## config.mk

```make
export PLATFORM = asap7
export DESIGN_NAME = packet_buffer_arbiter_flat
export DESIGN_NICKNAME = d
export VERILOG_FILES = /design/src/rtl/packet_buffer_arbiter_if.sv /design/src/rtl/packet_buffer_arbiter.sv /design/src/flat_wrapper.sv
export SDC_FILE = /design/constraint.sdc
export NUM_CORES = 1
export LEC_CHECK = 0
export BUFFER_PORTS_ARGS = -buffer_cell BUFx2_ASAP7_75t_R
export CORE_ASPECT_RATIO = 0.75
export CORE_UTILIZATION = 30
export CORNER = WC
export DETAILED_ROUTE_END_ITERATION = 8
export PLACE_DENSITY_LB_ADDON = 0.15
export SLEW_MARGIN = 5
export SYNTH_ARGS = -nofsm -noshare
export SYNTH_HDL_FRONTEND = slang
export SYNTH_SLANG_ARGS = --single-unit
```

## constraint.sdc

```tcl
# times in ps, capacitances in fF
create_clock -name clk -period 697 [get_ports clk]
set_clock_uncertainty 15 [all_clocks]
set_input_delay 34.85 -clock clk [delete_from_list [all_inputs] [get_ports clk]]
set_output_delay 34.85 -clock clk [all_outputs]
set_load 2 [all_outputs]
```

## src/rtl/packet_buffer_arbiter_if.sv

```systemverilog
// Client-side bus of the packet buffer arbiter: two write clients and two
// read clients sharing one RAM driver. The clients drive the master modport
// and the arbiter uses the slave modport.
interface packet_buffer_arbiter_if #(
    parameter int ADDR_WIDTH = 11,
    parameter int DATA_WIDTH = 8
);
    logic [1:0]            wr_req;
    logic [ADDR_WIDTH-1:0] wr_addr0;
    logic [ADDR_WIDTH-1:0] wr_addr1;
    logic [DATA_WIDTH-1:0] wr_val0;
    logic [DATA_WIDTH-1:0] wr_val1;
    logic [1:0]            wr_gnt;
    logic [1:0]            rd_req;
    logic [ADDR_WIDTH-1:0] rd_addr0;
    logic [ADDR_WIDTH-1:0] rd_addr1;
    logic [1:0]            rd_gnt;
    logic [1:0]            rd_valid;
    logic [DATA_WIDTH-1:0] rd_data;
    logic                  addr_err;

    modport master (
        output wr_req, wr_addr0, wr_addr1, wr_val0, wr_val1,
        output rd_req, rd_addr0, rd_addr1,
        input  wr_gnt, rd_gnt, rd_valid, rd_data, addr_err
    );

    modport slave (
        input  wr_req, wr_addr0, wr_addr1, wr_val0, wr_val1,
        input  rd_req, rd_addr0, rd_addr1,
        output wr_gnt, rd_gnt, rd_valid, rd_data, addr_err
    );
endinterface

```

## src/rtl/packet_buffer_arbiter.sv

```systemverilog
// packet_buffer_arbiter: shares one packet buffer RAM driver between two write
// clients and two read clients. The write and read ports are arbitrated
// independently with zero added latency. Read responses are steered back to
// the issuing client by a tag pipe that matches the RAM read latency.
// Optional build macro: PB_ARB_FIXED_PRIO_EN selects fixed priority
// (client 0 always wins) instead of the default round-robin arbitration.
module packet_buffer_arbiter #(
    parameter int RAM_SIZE     = 2048,
    parameter int ADDR_WIDTH   = 11,
    parameter int DATA_WIDTH   = 8,
    parameter int READ_LATENCY = 2
) (
    input  logic                  clk,
    input  logic                  reset,
    packet_buffer_arbiter_if.slave bus,
    output logic                  ram_write_enable,
    output logic [ADDR_WIDTH-1:0] ram_write_addr,
    output logic [DATA_WIDTH-1:0] ram_write_val,
    output logic                  ram_read_req,
    output logic [ADDR_WIDTH-1:0] ram_read_addr,
    input  logic                  ram_read_ready,
    input  logic [DATA_WIDTH-1:0] ram_read_out
);

    // One in-flight read: oor marks a read that never reached the RAM and
    // must be answered with zero data by the tag pipe itself.
    typedef struct packed {
        logic valid;
        logic oor;
        logic id;
    } tag_t;

    // Index 0 is the write port, index 1 the read port.
    logic [1:0] req_vec [2];
    logic [1:0] gnt_vec [2];

    assign req_vec[0] = bus.wr_req;
    assign req_vec[1] = bus.rd_req;

    genvar gi;
    generate
        for (gi = 0; gi < 2; gi++) begin : arb
            logic [1:0] gnt;
`ifdef PB_ARB_FIXED_PRIO_EN
            // Fixed priority: client 0 always wins contention.
            always_comb begin
                gnt = 2'b00;
                if (!reset) begin
                    if (req_vec[gi][0]) begin
                        gnt = 2'b01;
                    end else if (req_vec[gi][1]) begin
                        gnt = 2'b10;
                    end
                end
            end
`else
            // Remembers which client was granted last; starts at client 1
            // so that client 0 wins the first contention after reset.
            logic last_reg;

            // Pointer moves only on an actual grant.
            always_ff @(posedge clk) begin
                if (reset) begin
                    last_reg <= 1'b1;
                end else if (gnt != 2'b00) begin
                    last_reg <= gnt[1];
                end
            end

            // Round-robin grant: under contention the client not granted last wins.
            always_comb begin
                gnt = 2'b00;
                if (!reset) begin
                    case (req_vec[gi])
                        2'b01:   gnt = 2'b01;
                        2'b10:   gnt = 2'b10;
                        2'b11:   gnt = last_reg ? 2'b01 : 2'b10;
                        default: gnt = 2'b00;
                    endcase
                end
            end
`endif
            assign gnt_vec[gi] = gnt;
        end
    endgenerate

    assign bus.wr_gnt = gnt_vec[0];
    assign bus.rd_gnt = gnt_vec[1];

    // Write path: the granted client's address/data go straight to the RAM.
    logic                  wr_acc;
    logic                  wr_oor;
    logic [ADDR_WIDTH-1:0] wr_addr;
    logic [DATA_WIDTH-1:0] wr_val;

    assign wr_acc  = |gnt_vec[0];
    assign wr_addr = gnt_vec[0][1] ? bus.wr_addr1 : bus.wr_addr0;
    assign wr_val  = gnt_vec[0][1] ? bus.wr_val1  : bus.wr_val0;
    assign wr_oor  = 32'(wr_addr) >= 32'(RAM_SIZE);

    assign ram_write_enable = wr_acc && !wr_oor;
    assign ram_write_addr   = ram_write_enable ? wr_addr : '0;
    assign ram_write_val    = ram_write_enable ? wr_val  : '0;

    // Read path: the granted client's address goes straight to the RAM.
    logic                  rd_acc;
    logic                  rd_oor;
    logic [ADDR_WIDTH-1:0] rd_addr;

    assign rd_acc  = |gnt_vec[1];
    assign rd_addr = gnt_vec[1][1] ? bus.rd_addr1 : bus.rd_addr0;
    assign rd_oor  = 32'(rd_addr) >= 32'(RAM_SIZE);

    assign ram_read_req  = rd_acc && !rd_oor;
    assign ram_read_addr = ram_read_req ? rd_addr : '0;

    // Tag pipe: one slot per cycle of RAM read latency.
    tag_t tag_in;
    tag_t tag_out;
    tag_t tag_reg [READ_LATENCY];

    assign tag_in = '{valid: rd_acc, oor: rd_acc && rd_oor, id: gnt_vec[1][1]};

    // Shift the tag of every issued read towards the response stage.
    always_ff @(posedge clk) begin
        if (reset) begin
            for (int i = 0; i < READ_LATENCY; i++) begin
                tag_reg[i] <= '0;
            end
        end else begin
            tag_reg[0] <= tag_in;
            for (int i = 1; i < READ_LATENCY; i++) begin
                tag_reg[i] <= tag_reg[i-1];
            end
        end
    end

    // A response is delivered only against a live tag; out-of-range reads
    // complete on their own with zero data.
    logic rd_fire;

    assign tag_out      = tag_reg[READ_LATENCY-1];
    assign rd_fire      = !reset && tag_out.valid && (tag_out.oor || ram_read_ready);
    assign bus.rd_valid = rd_fire ? (tag_out.id ? 2'b10 : 2'b01) : 2'b00;
    assign bus.rd_data  = (rd_fire && !tag_out.oor) ? ram_read_out : '0;

    // Address error pulses the cycle after any granted out-of-range op.
    logic addr_err_reg;

    always_ff @(posedge clk) begin
        if (reset) begin
            addr_err_reg <= 1'b0;
        end else begin
            addr_err_reg <= (wr_acc && wr_oor) || (rd_acc && rd_oor);
        end
    end

    assign bus.addr_err = addr_err_reg && !reset;

endmodule
```

## src/flat_wrapper.sv

```systemverilog
// flat-port wrapper written by rule: the top's interface ports become plain ports
module packet_buffer_arbiter_flat 
#(
    parameter int RAM_SIZE     = 2048,
    parameter int ADDR_WIDTH   = 11,
    parameter int DATA_WIDTH   = 8,
    parameter int READ_LATENCY = 2
)
  (clk, reset, ram_write_enable, ram_write_addr, ram_write_val, ram_read_req, ram_read_addr, ram_read_ready, ram_read_out, bus_wr_req, bus_wr_addr0, bus_wr_addr1, bus_wr_val0, bus_wr_val1, bus_rd_req, bus_rd_addr0, bus_rd_addr1, bus_wr_gnt, bus_rd_gnt, bus_rd_valid, bus_rd_data, bus_addr_err);
  packet_buffer_arbiter_if #(.ADDR_WIDTH(ADDR_WIDTH), .DATA_WIDTH(DATA_WIDTH)) bus_i ();
  input  logic clk;
  input  logic reset;
  output logic ram_write_enable;
  output logic [ADDR_WIDTH-1:0] ram_write_addr;
  output logic [DATA_WIDTH-1:0] ram_write_val;
  output logic ram_read_req;
  output logic [ADDR_WIDTH-1:0] ram_read_addr;
  input  logic ram_read_ready;
  input  logic [DATA_WIDTH-1:0] ram_read_out;
  input wire logic [$bits(bus_i.wr_req)-1:0] bus_wr_req;
  input wire logic [$bits(bus_i.wr_addr0)-1:0] bus_wr_addr0;
  input wire logic [$bits(bus_i.wr_addr1)-1:0] bus_wr_addr1;
  input wire logic [$bits(bus_i.wr_val0)-1:0] bus_wr_val0;
  input wire logic [$bits(bus_i.wr_val1)-1:0] bus_wr_val1;
  input wire logic [$bits(bus_i.rd_req)-1:0] bus_rd_req;
  input wire logic [$bits(bus_i.rd_addr0)-1:0] bus_rd_addr0;
  input wire logic [$bits(bus_i.rd_addr1)-1:0] bus_rd_addr1;
  output wire logic [$bits(bus_i.wr_gnt)-1:0] bus_wr_gnt;
  output wire logic [$bits(bus_i.rd_gnt)-1:0] bus_rd_gnt;
  output wire logic [$bits(bus_i.rd_valid)-1:0] bus_rd_valid;
  output wire logic [$bits(bus_i.rd_data)-1:0] bus_rd_data;
  output wire logic [$bits(bus_i.addr_err)-1:0] bus_addr_err;
  assign bus_i.wr_req = bus_wr_req;
  assign bus_i.wr_addr0 = bus_wr_addr0;
  assign bus_i.wr_addr1 = bus_wr_addr1;
  assign bus_i.wr_val0 = bus_wr_val0;
  assign bus_i.wr_val1 = bus_wr_val1;
  assign bus_i.rd_req = bus_rd_req;
  assign bus_i.rd_addr0 = bus_rd_addr0;
  assign bus_i.rd_addr1 = bus_rd_addr1;
  assign bus_wr_gnt = bus_i.wr_gnt;
  assign bus_rd_gnt = bus_i.rd_gnt;
  assign bus_rd_valid = bus_i.rd_valid;
  assign bus_rd_data = bus_i.rd_data;
  assign bus_addr_err = bus_i.addr_err;
  packet_buffer_arbiter #(.RAM_SIZE(RAM_SIZE), .ADDR_WIDTH(ADDR_WIDTH), .DATA_WIDTH(DATA_WIDTH), .READ_LATENCY(READ_LATENCY)) u_core (.clk(clk), .reset(reset), .bus(bus_i), .ram_write_enable(ram_write_enable), .ram_write_addr(ram_write_addr), .ram_write_val(ram_write_val), .ram_read_req(ram_read_req), .ram_read_addr(ram_read_addr), .ram_read_ready(ram_read_ready), .ram_read_out(ram_read_out));
endmodule
```

==> results.txt, run 1 <==
Vias in the first global route = 1,586
VDD IR max = 0.000564 V
Tot Pwr = 0.0000372 W
Post-DP HPWL = 375 um
CP Data Required Time = 647 ps
Post-route DRC = 0
Largest net degree at the start of global routing = 70
Status = completed
CTS clk-pin slew, worst paths = 17 ps
Fill cells = 300
CP most frequent cell = BUFx2
Vias per inst = 5.79
H-Tree Depth = 1
Full die area = 85.4 um^2
Post-Route WL = 459 um
Slowest CP cell = AND3x1
Clk Latency, worst-skew pair = 52 ps
M3 routed WL = 151 um
Gp weighted congestion = 0.529
Max_slew headroom = 40.4%
Pwr dens = 1630 nW/um^2
Syn_nets = 226
Synth Register Bits = 6
Final ANT Viol Nets = 0
Period utilization = 61.1%
DRT Pass-1 Iters = 4
Starting density of the core = 31.7%
WL/cell = 1.61 um
Library cells used by synthesis = 18
Commonest cells in the netlist = 33 x AND2x2, 23 x BUFx3, 19 x AO32x1
GRT Overall Usage = 6.44%
RSZ-0062 raised after global routing = no
Final nets = 318
Clk sinks = 6
Multi-input gate area = 10.4 um^2
CP startpoint kind = input pin
Crit end category = primary output
CTS tree = built
CP Class = input pin to primary output
Chip Height = 8.26 um
M2 wire length = 179 um
Crit-path cells = BUFx2 > BUFx2 > INVx4 > AND3x1 > AND2x4 > BUFx2
Crit path max-delay family = simple AND/OR/NAND/NOR gates
Synth top area cells = AND2x2 18%, AO32x1 14%, BUFx3 13%
Setup violators final = 0
Layout Cells excl Fill = 285
Max Clk Rate = 2350 MHz
Area delta synth->final = 46.3%
FP Rows = 22
Final Max Tran Viols = 0
Yosys top cell by area = AND2x2
Hold/Removal Path Class = input pin to flip-flop
Worst Tran Pin Value = 191 ps
Ant. Diodes = 0
Hold WS = 15.4 ps
Most used DFF post-synth = DFFHQNx1
Setup TNS = 0 ps
Sequential cell area = 1.75 um^2
Most numerous cell in the Yosys netlist = AND2x2
Die W = 10.3 um
Port Buffer Count = 120
Resized cells post-CTS = 0
Final Hold Fails = 0
Number of synthesis warnings = 1
Core area = 49.4 um^2
Ports = 122
Async S/R FF share, synth = 0%
Total gr overflow = 0
Post-Syn Area = 15.7 um^2
Max-cap violations = 0
Global-route wire length before repair = 725 um
Post-layout minimum cycle time = 426 ps
Synth Instances = 151
Drt initial violations = 65
Worst path max stage delay = 124 ps
Root Buffer = BUFx2
CTS Buf Count = 3
Pleak = 327 nW
Post-synth top area share = 18.4%
Syn Area/Cell = 0.104 um^2
CP bufs+invs = 4
Longest Clk Path Bufs = 2
Max FFs per register = 4
Post-Place Cells = 281
Register area share after synthesis = 11.2%
Vias = 1,650
Share of cells above drive strength 1 = 73.0%
DR WL M4 = 77 um
Critical-path maximum fanout = 69
WP data arrival = 376 ps
-- timing repair --
action | CTS | global route
setup buffers | 0 | 0
hold buffers | 1 | 0
hold endpoints to repair | 2 | 0
-- through the flow --
step / setup WS (ps) / util (%) / area [um^2]
6_report: 271 / 46.4 / 22.9
2_1_floorplan: 391 / - / 15.7
4_1_cts: 256 / 46.4 / 22.9
5_1_grt: 248 / 46.4 / 22.9
3_5_place_dp: 283 / 45.8 / 22.6
3_3_place_gp: 284 / 45.8 / 22.6
-- report_power, final --
group / total, W / leakage [nW] / switching (W) / internal (W)
Sequential: 0.00000884 / 17.8 / 0.000000294 / 0.00000853
Clock: 0.00000603 / 2.83 / 0.00000264 / 0.00000339
Combinational: 0.0000224 / 307 / 0.00000950 / 0.0000126
Total: 0.0000372 / 327 / 0.0000124 / 0.0000245
-- placed cells by master (no fill, tap or decap), types with 3 or more instances in the layout --
| cell type | n |
|---|---|
| AO21x1 | 13 |
| DFFHQNx1 | 6 |
| AO32x1 | 19 |
| NAND2x1 | 4 |
| OA21x2 | 5 |
| BUFx2 | 124 |
| INVx1 | 6 |
| AND2x4 | 11 |
| AND3x1 | 3 |
| AND2x2 | 33 |
| AND4x1 | 11 |
-- per-layer routing --
layer | up-vias | share of wire [%] | track usage (%)
M7 | - | 0 | 0
M6 | 0 | 0 | 0
M5 | 0 | 11 | 4.57
M4 | 57 | 17 | 4.63
M3 | 154 | 33 | 8.54
M2 | 749 | 39 | 14.7
M1 | 690 | - | -
-- path summary, 6_finish.rpt --
check	endpoint	startpoint	slack, ps	cells after the start
worst min-delay path	u_core.tag_reg[0][2]	bus_rd_req[1]	15	2
worst min register to register	u_core.tag_reg[0][5]	u_core.tag_reg[0][2]	53	1
worst max-delay path	bus_rd_data[2]	reset	271	6
worst max register to register	u_core.tag_reg[0][0]	u_core.arb[1].last_reg	458	2
-- final cells by class --
cell class	count	share of cell area [%]
inverter	7	1.53
multi-input combinational	103	45.6
timing repair buffer	121	38.5
tap	44	5.60
sequential	6	7.64
tie	1	0.191
clock buffer	3	0.955
-- logic make-up after synthesis --
group                  count (synthesis)  synth area share [%]
AO/OA/AOI/OAI                         37                  24.7
buffers and inverters                 41                  21.9
AND/OR/NAND/NOR                       66                  42.0
flip-flops                             6                  11.2
other                                  1                 0.279
(Power assumes the default switching activity.)
==> run 2, diff against run 1 <==
==> constraint.sdc (replaced) <==
# times in ps, capacitances in fF
create_clock -name clk -period 370 [get_ports clk]
set_clock_uncertainty 15 [all_clocks]
set_input_delay 18.5 -clock clk [delete_from_list [all_inputs] [get_ports clk]]
set_output_delay 18.5 -clock clk [all_outputs]
set_load 2 [all_outputs]
==> results.txt, run 2 (synthesized netlist as in run 1, its figures left out) <==
Status = completed
Most common cell after layout, fill and taps aside = BUFx2
M2 wire length = 172 um (-3.9%)
Core area = 49.4 um^2 (unchanged)
DRT Pass-1 Iters = 4 (unchanged)
Root Buffer = BUFx2
Reg2reg end = u_core.tag_reg[0][0]
Setup violators final = 0 (unchanged)
M3 routed WL = 154 um (+2.0%)
Vias per inst = 5.86 (+1.2%)
Final ANT Viol Nets = 0 (unchanged)
RR Startpoint = u_core.arb[1].last_reg
Final Hold Fails = 0 (unchanged)
Chip Height = 8.26 um (unchanged)
RSZ-0062 raised after global routing = no
Clk sinks = 6 (unchanged)
Pleak = 335 nW (+2.4%)
Ant. Diodes = 0 (unchanged)
CTS tree = built
Pwr dens = 3040 nW/um^2 (+87%)
CP Data Required Time = 337 ps (-311 ps)
Gp weighted congestion = 0.531 (+0.51%)
Post-Place Cells = 283 (+0.71%)
Global-route wire length before repair = 733 um (+1.1%)
Post-DP HPWL = 379 um (+0.85%)
Vias in the first global route = 1,653 (+4.2%)
GRT Overall Usage = 6.44% (unchanged)
Max Clk Rate = 2850 MHz
Hold Path End = u_core.arb[0].last_reg
Drt initial violations = 76 (+17%)
Clk Latency, worst-skew pair = 53 ps (about the same)
Min-delay src = bus_wr_req[0]
CTS Buf Count = 3 (unchanged)
Hold path depth = 3 (+1)
R2R cell count = 2 (unchanged)
Final nets = 321 (+0.94%)
Setup TNS = 0 ps (unchanged)
Die W = 10.3 um (unchanged)
Max-cap violations = 0 (unchanged)
Port Buffer Count = 120 (unchanged)
Max_slew headroom = 70.7% (+30 points)
Share of cells above drive strength 1 = 74.2% (+1.2 points)
Crit end category = primary output
Post-Route WL = 462 um (+0.65%)
Post-layout minimum cycle time = 351 ps
Worst Tran Pin Value = 93.9 ps (-96.9 ps)
CTS clk-pin slew, worst paths = 19 ps (+2 ps)
Total gr overflow = 0 (unchanged)
Critical-path maximum fanout = 12 (-83%)
Post-route DRC = 0 (unchanged)
Final Max Tran Viols = 0 (unchanged)
H-Tree Depth = 1 (unchanged)
Period utilization = 94.7%
FP Rows = 22 (unchanged)
Layout Cells excl Fill = 288 (+1.1%)
Vias = 1,687 (+2.2%)
CP startpoint kind = flip-flop
WP data arrival = 317 ps (-59 ps)
VDD IR max = 0.00115 V (+100%)
Largest net degree at the start of global routing = 37 (-47%)
Worst R2R Setup Slack = 130 ps (-328 ps)
Full die area = 85.4 um^2 (unchanged)
Hold/Removal Path Class = input pin to flip-flop
Fill cells = 285 (-5.0%)
WL/cell = 1.60 um (-0.39%)
Area delta synth->final = 49.1%
DR WL M4 = 83 um (+7.8%)
Most frequent cells in the layout = 125 x BUFx2, 33 x AND2x2, 19 x AO32x1
Max FFs per register = 4 (unchanged)
Starting density of the core = 31.7% (unchanged)
CP Class = flip-flop to primary output
Setup Buffers After CTS = 0 (unchanged)
Longest Clk Path Bufs = 2 (unchanged)
Ports = 122 (unchanged)
-- run 2: cell types whose count changed in the layout (fill, tap and decap cells not counted), sizes merged --
cell and delta:
BUF +3
-- run 2: cell type report --
class / count / area [um^2] / share of cell area, %
inverters: 7 / 0.350 / 1.50
tie cells: 1 / 0.0437 / 0.187
well taps: 44 / 1.28 / 5.50
clock buffers: 3 / 0.219 / 0.937
multi-input cells: 103 / 10.5 / 45.0
repair buffers: 124 / 9.19 / 39.4
flip-flops and latches: 6 / 1.75 / 7.50
-- run 2: metal layers --
layer | global-route usage, % | share of wire (%) | vias up
M1 | - | - | 696
M4 | 5.19 | 18 | 57
M2 | 13.8 | 37 | 777
M6 | 0 | 0 | 0
M7 | 0 | 0 | -
M5 | 4.42 | 11 | 0
M3 | 8.99 | 33 | 157
-- run 2: worst max-delay path by stage --
stage	depth (start not counted)	slack (ps)	endpoint	start
CTS	4	9	bus_rd_data[1]	u_core.tag_reg[0][5]
global placement	5	59	bus_rd_data[1]	reset
global route	4	7	ram_read_addr[4]	u_core.arb[1].last_reg
floorplan	5	80	ram_write_addr[0]	u_core.arb[0].last_reg
detailed placement	4	57	ram_read_addr[4]	u_core.arb[1].last_reg
finish	4	19	ram_read_addr[4]	u_core.arb[1].last_reg
-- run 2: metrics by stage --
step	cell area [um^2]	utilization [%]	hold WS (ps)	worst slack [ps]	power [W]
4_1_cts	23.3	47.2	2.15	8.50	0.0000715
5_1_grt	23.3	47.3	1.20	6.80	0.0000741
3_5_place_dp	22.9	46.4	40.3	57.4	0.0000595
6_report	23.3	47.3	2.40	19.5	0.0000711
3_3_place_gp	22.9	46.4	40.5	58.6	0.0000595
2_1_floorplan	15.7	-	-3.74	79.9	0.0000463
-- run 2: power breakdown --
part	total, W	internal, W	switching (W)
Sequential	0.0000167	0.0000160	0.000000606
Combinational	0.0000427	0.0000242	0.0000182
Clock	0.0000117	0.00000639	0.00000530
Total	0.0000711	0.0000467	0.0000241
-- run 2: timing repair --
action                                  4_1_cts  5_1_grt
pin swaps                                     0        0
gates resized for setup                       1        1
endpoints found under the setup margin       11       10
hold buffers                                  2        0
endpoints found under the hold margin         5        0
-- run 2: worst max-delay path: stages, from the launching register on --
cell,delay [ps]
DFFHQNx1,96
NAND2x2,54
AND4x1,54
AO21x1,26
BUFx2,33
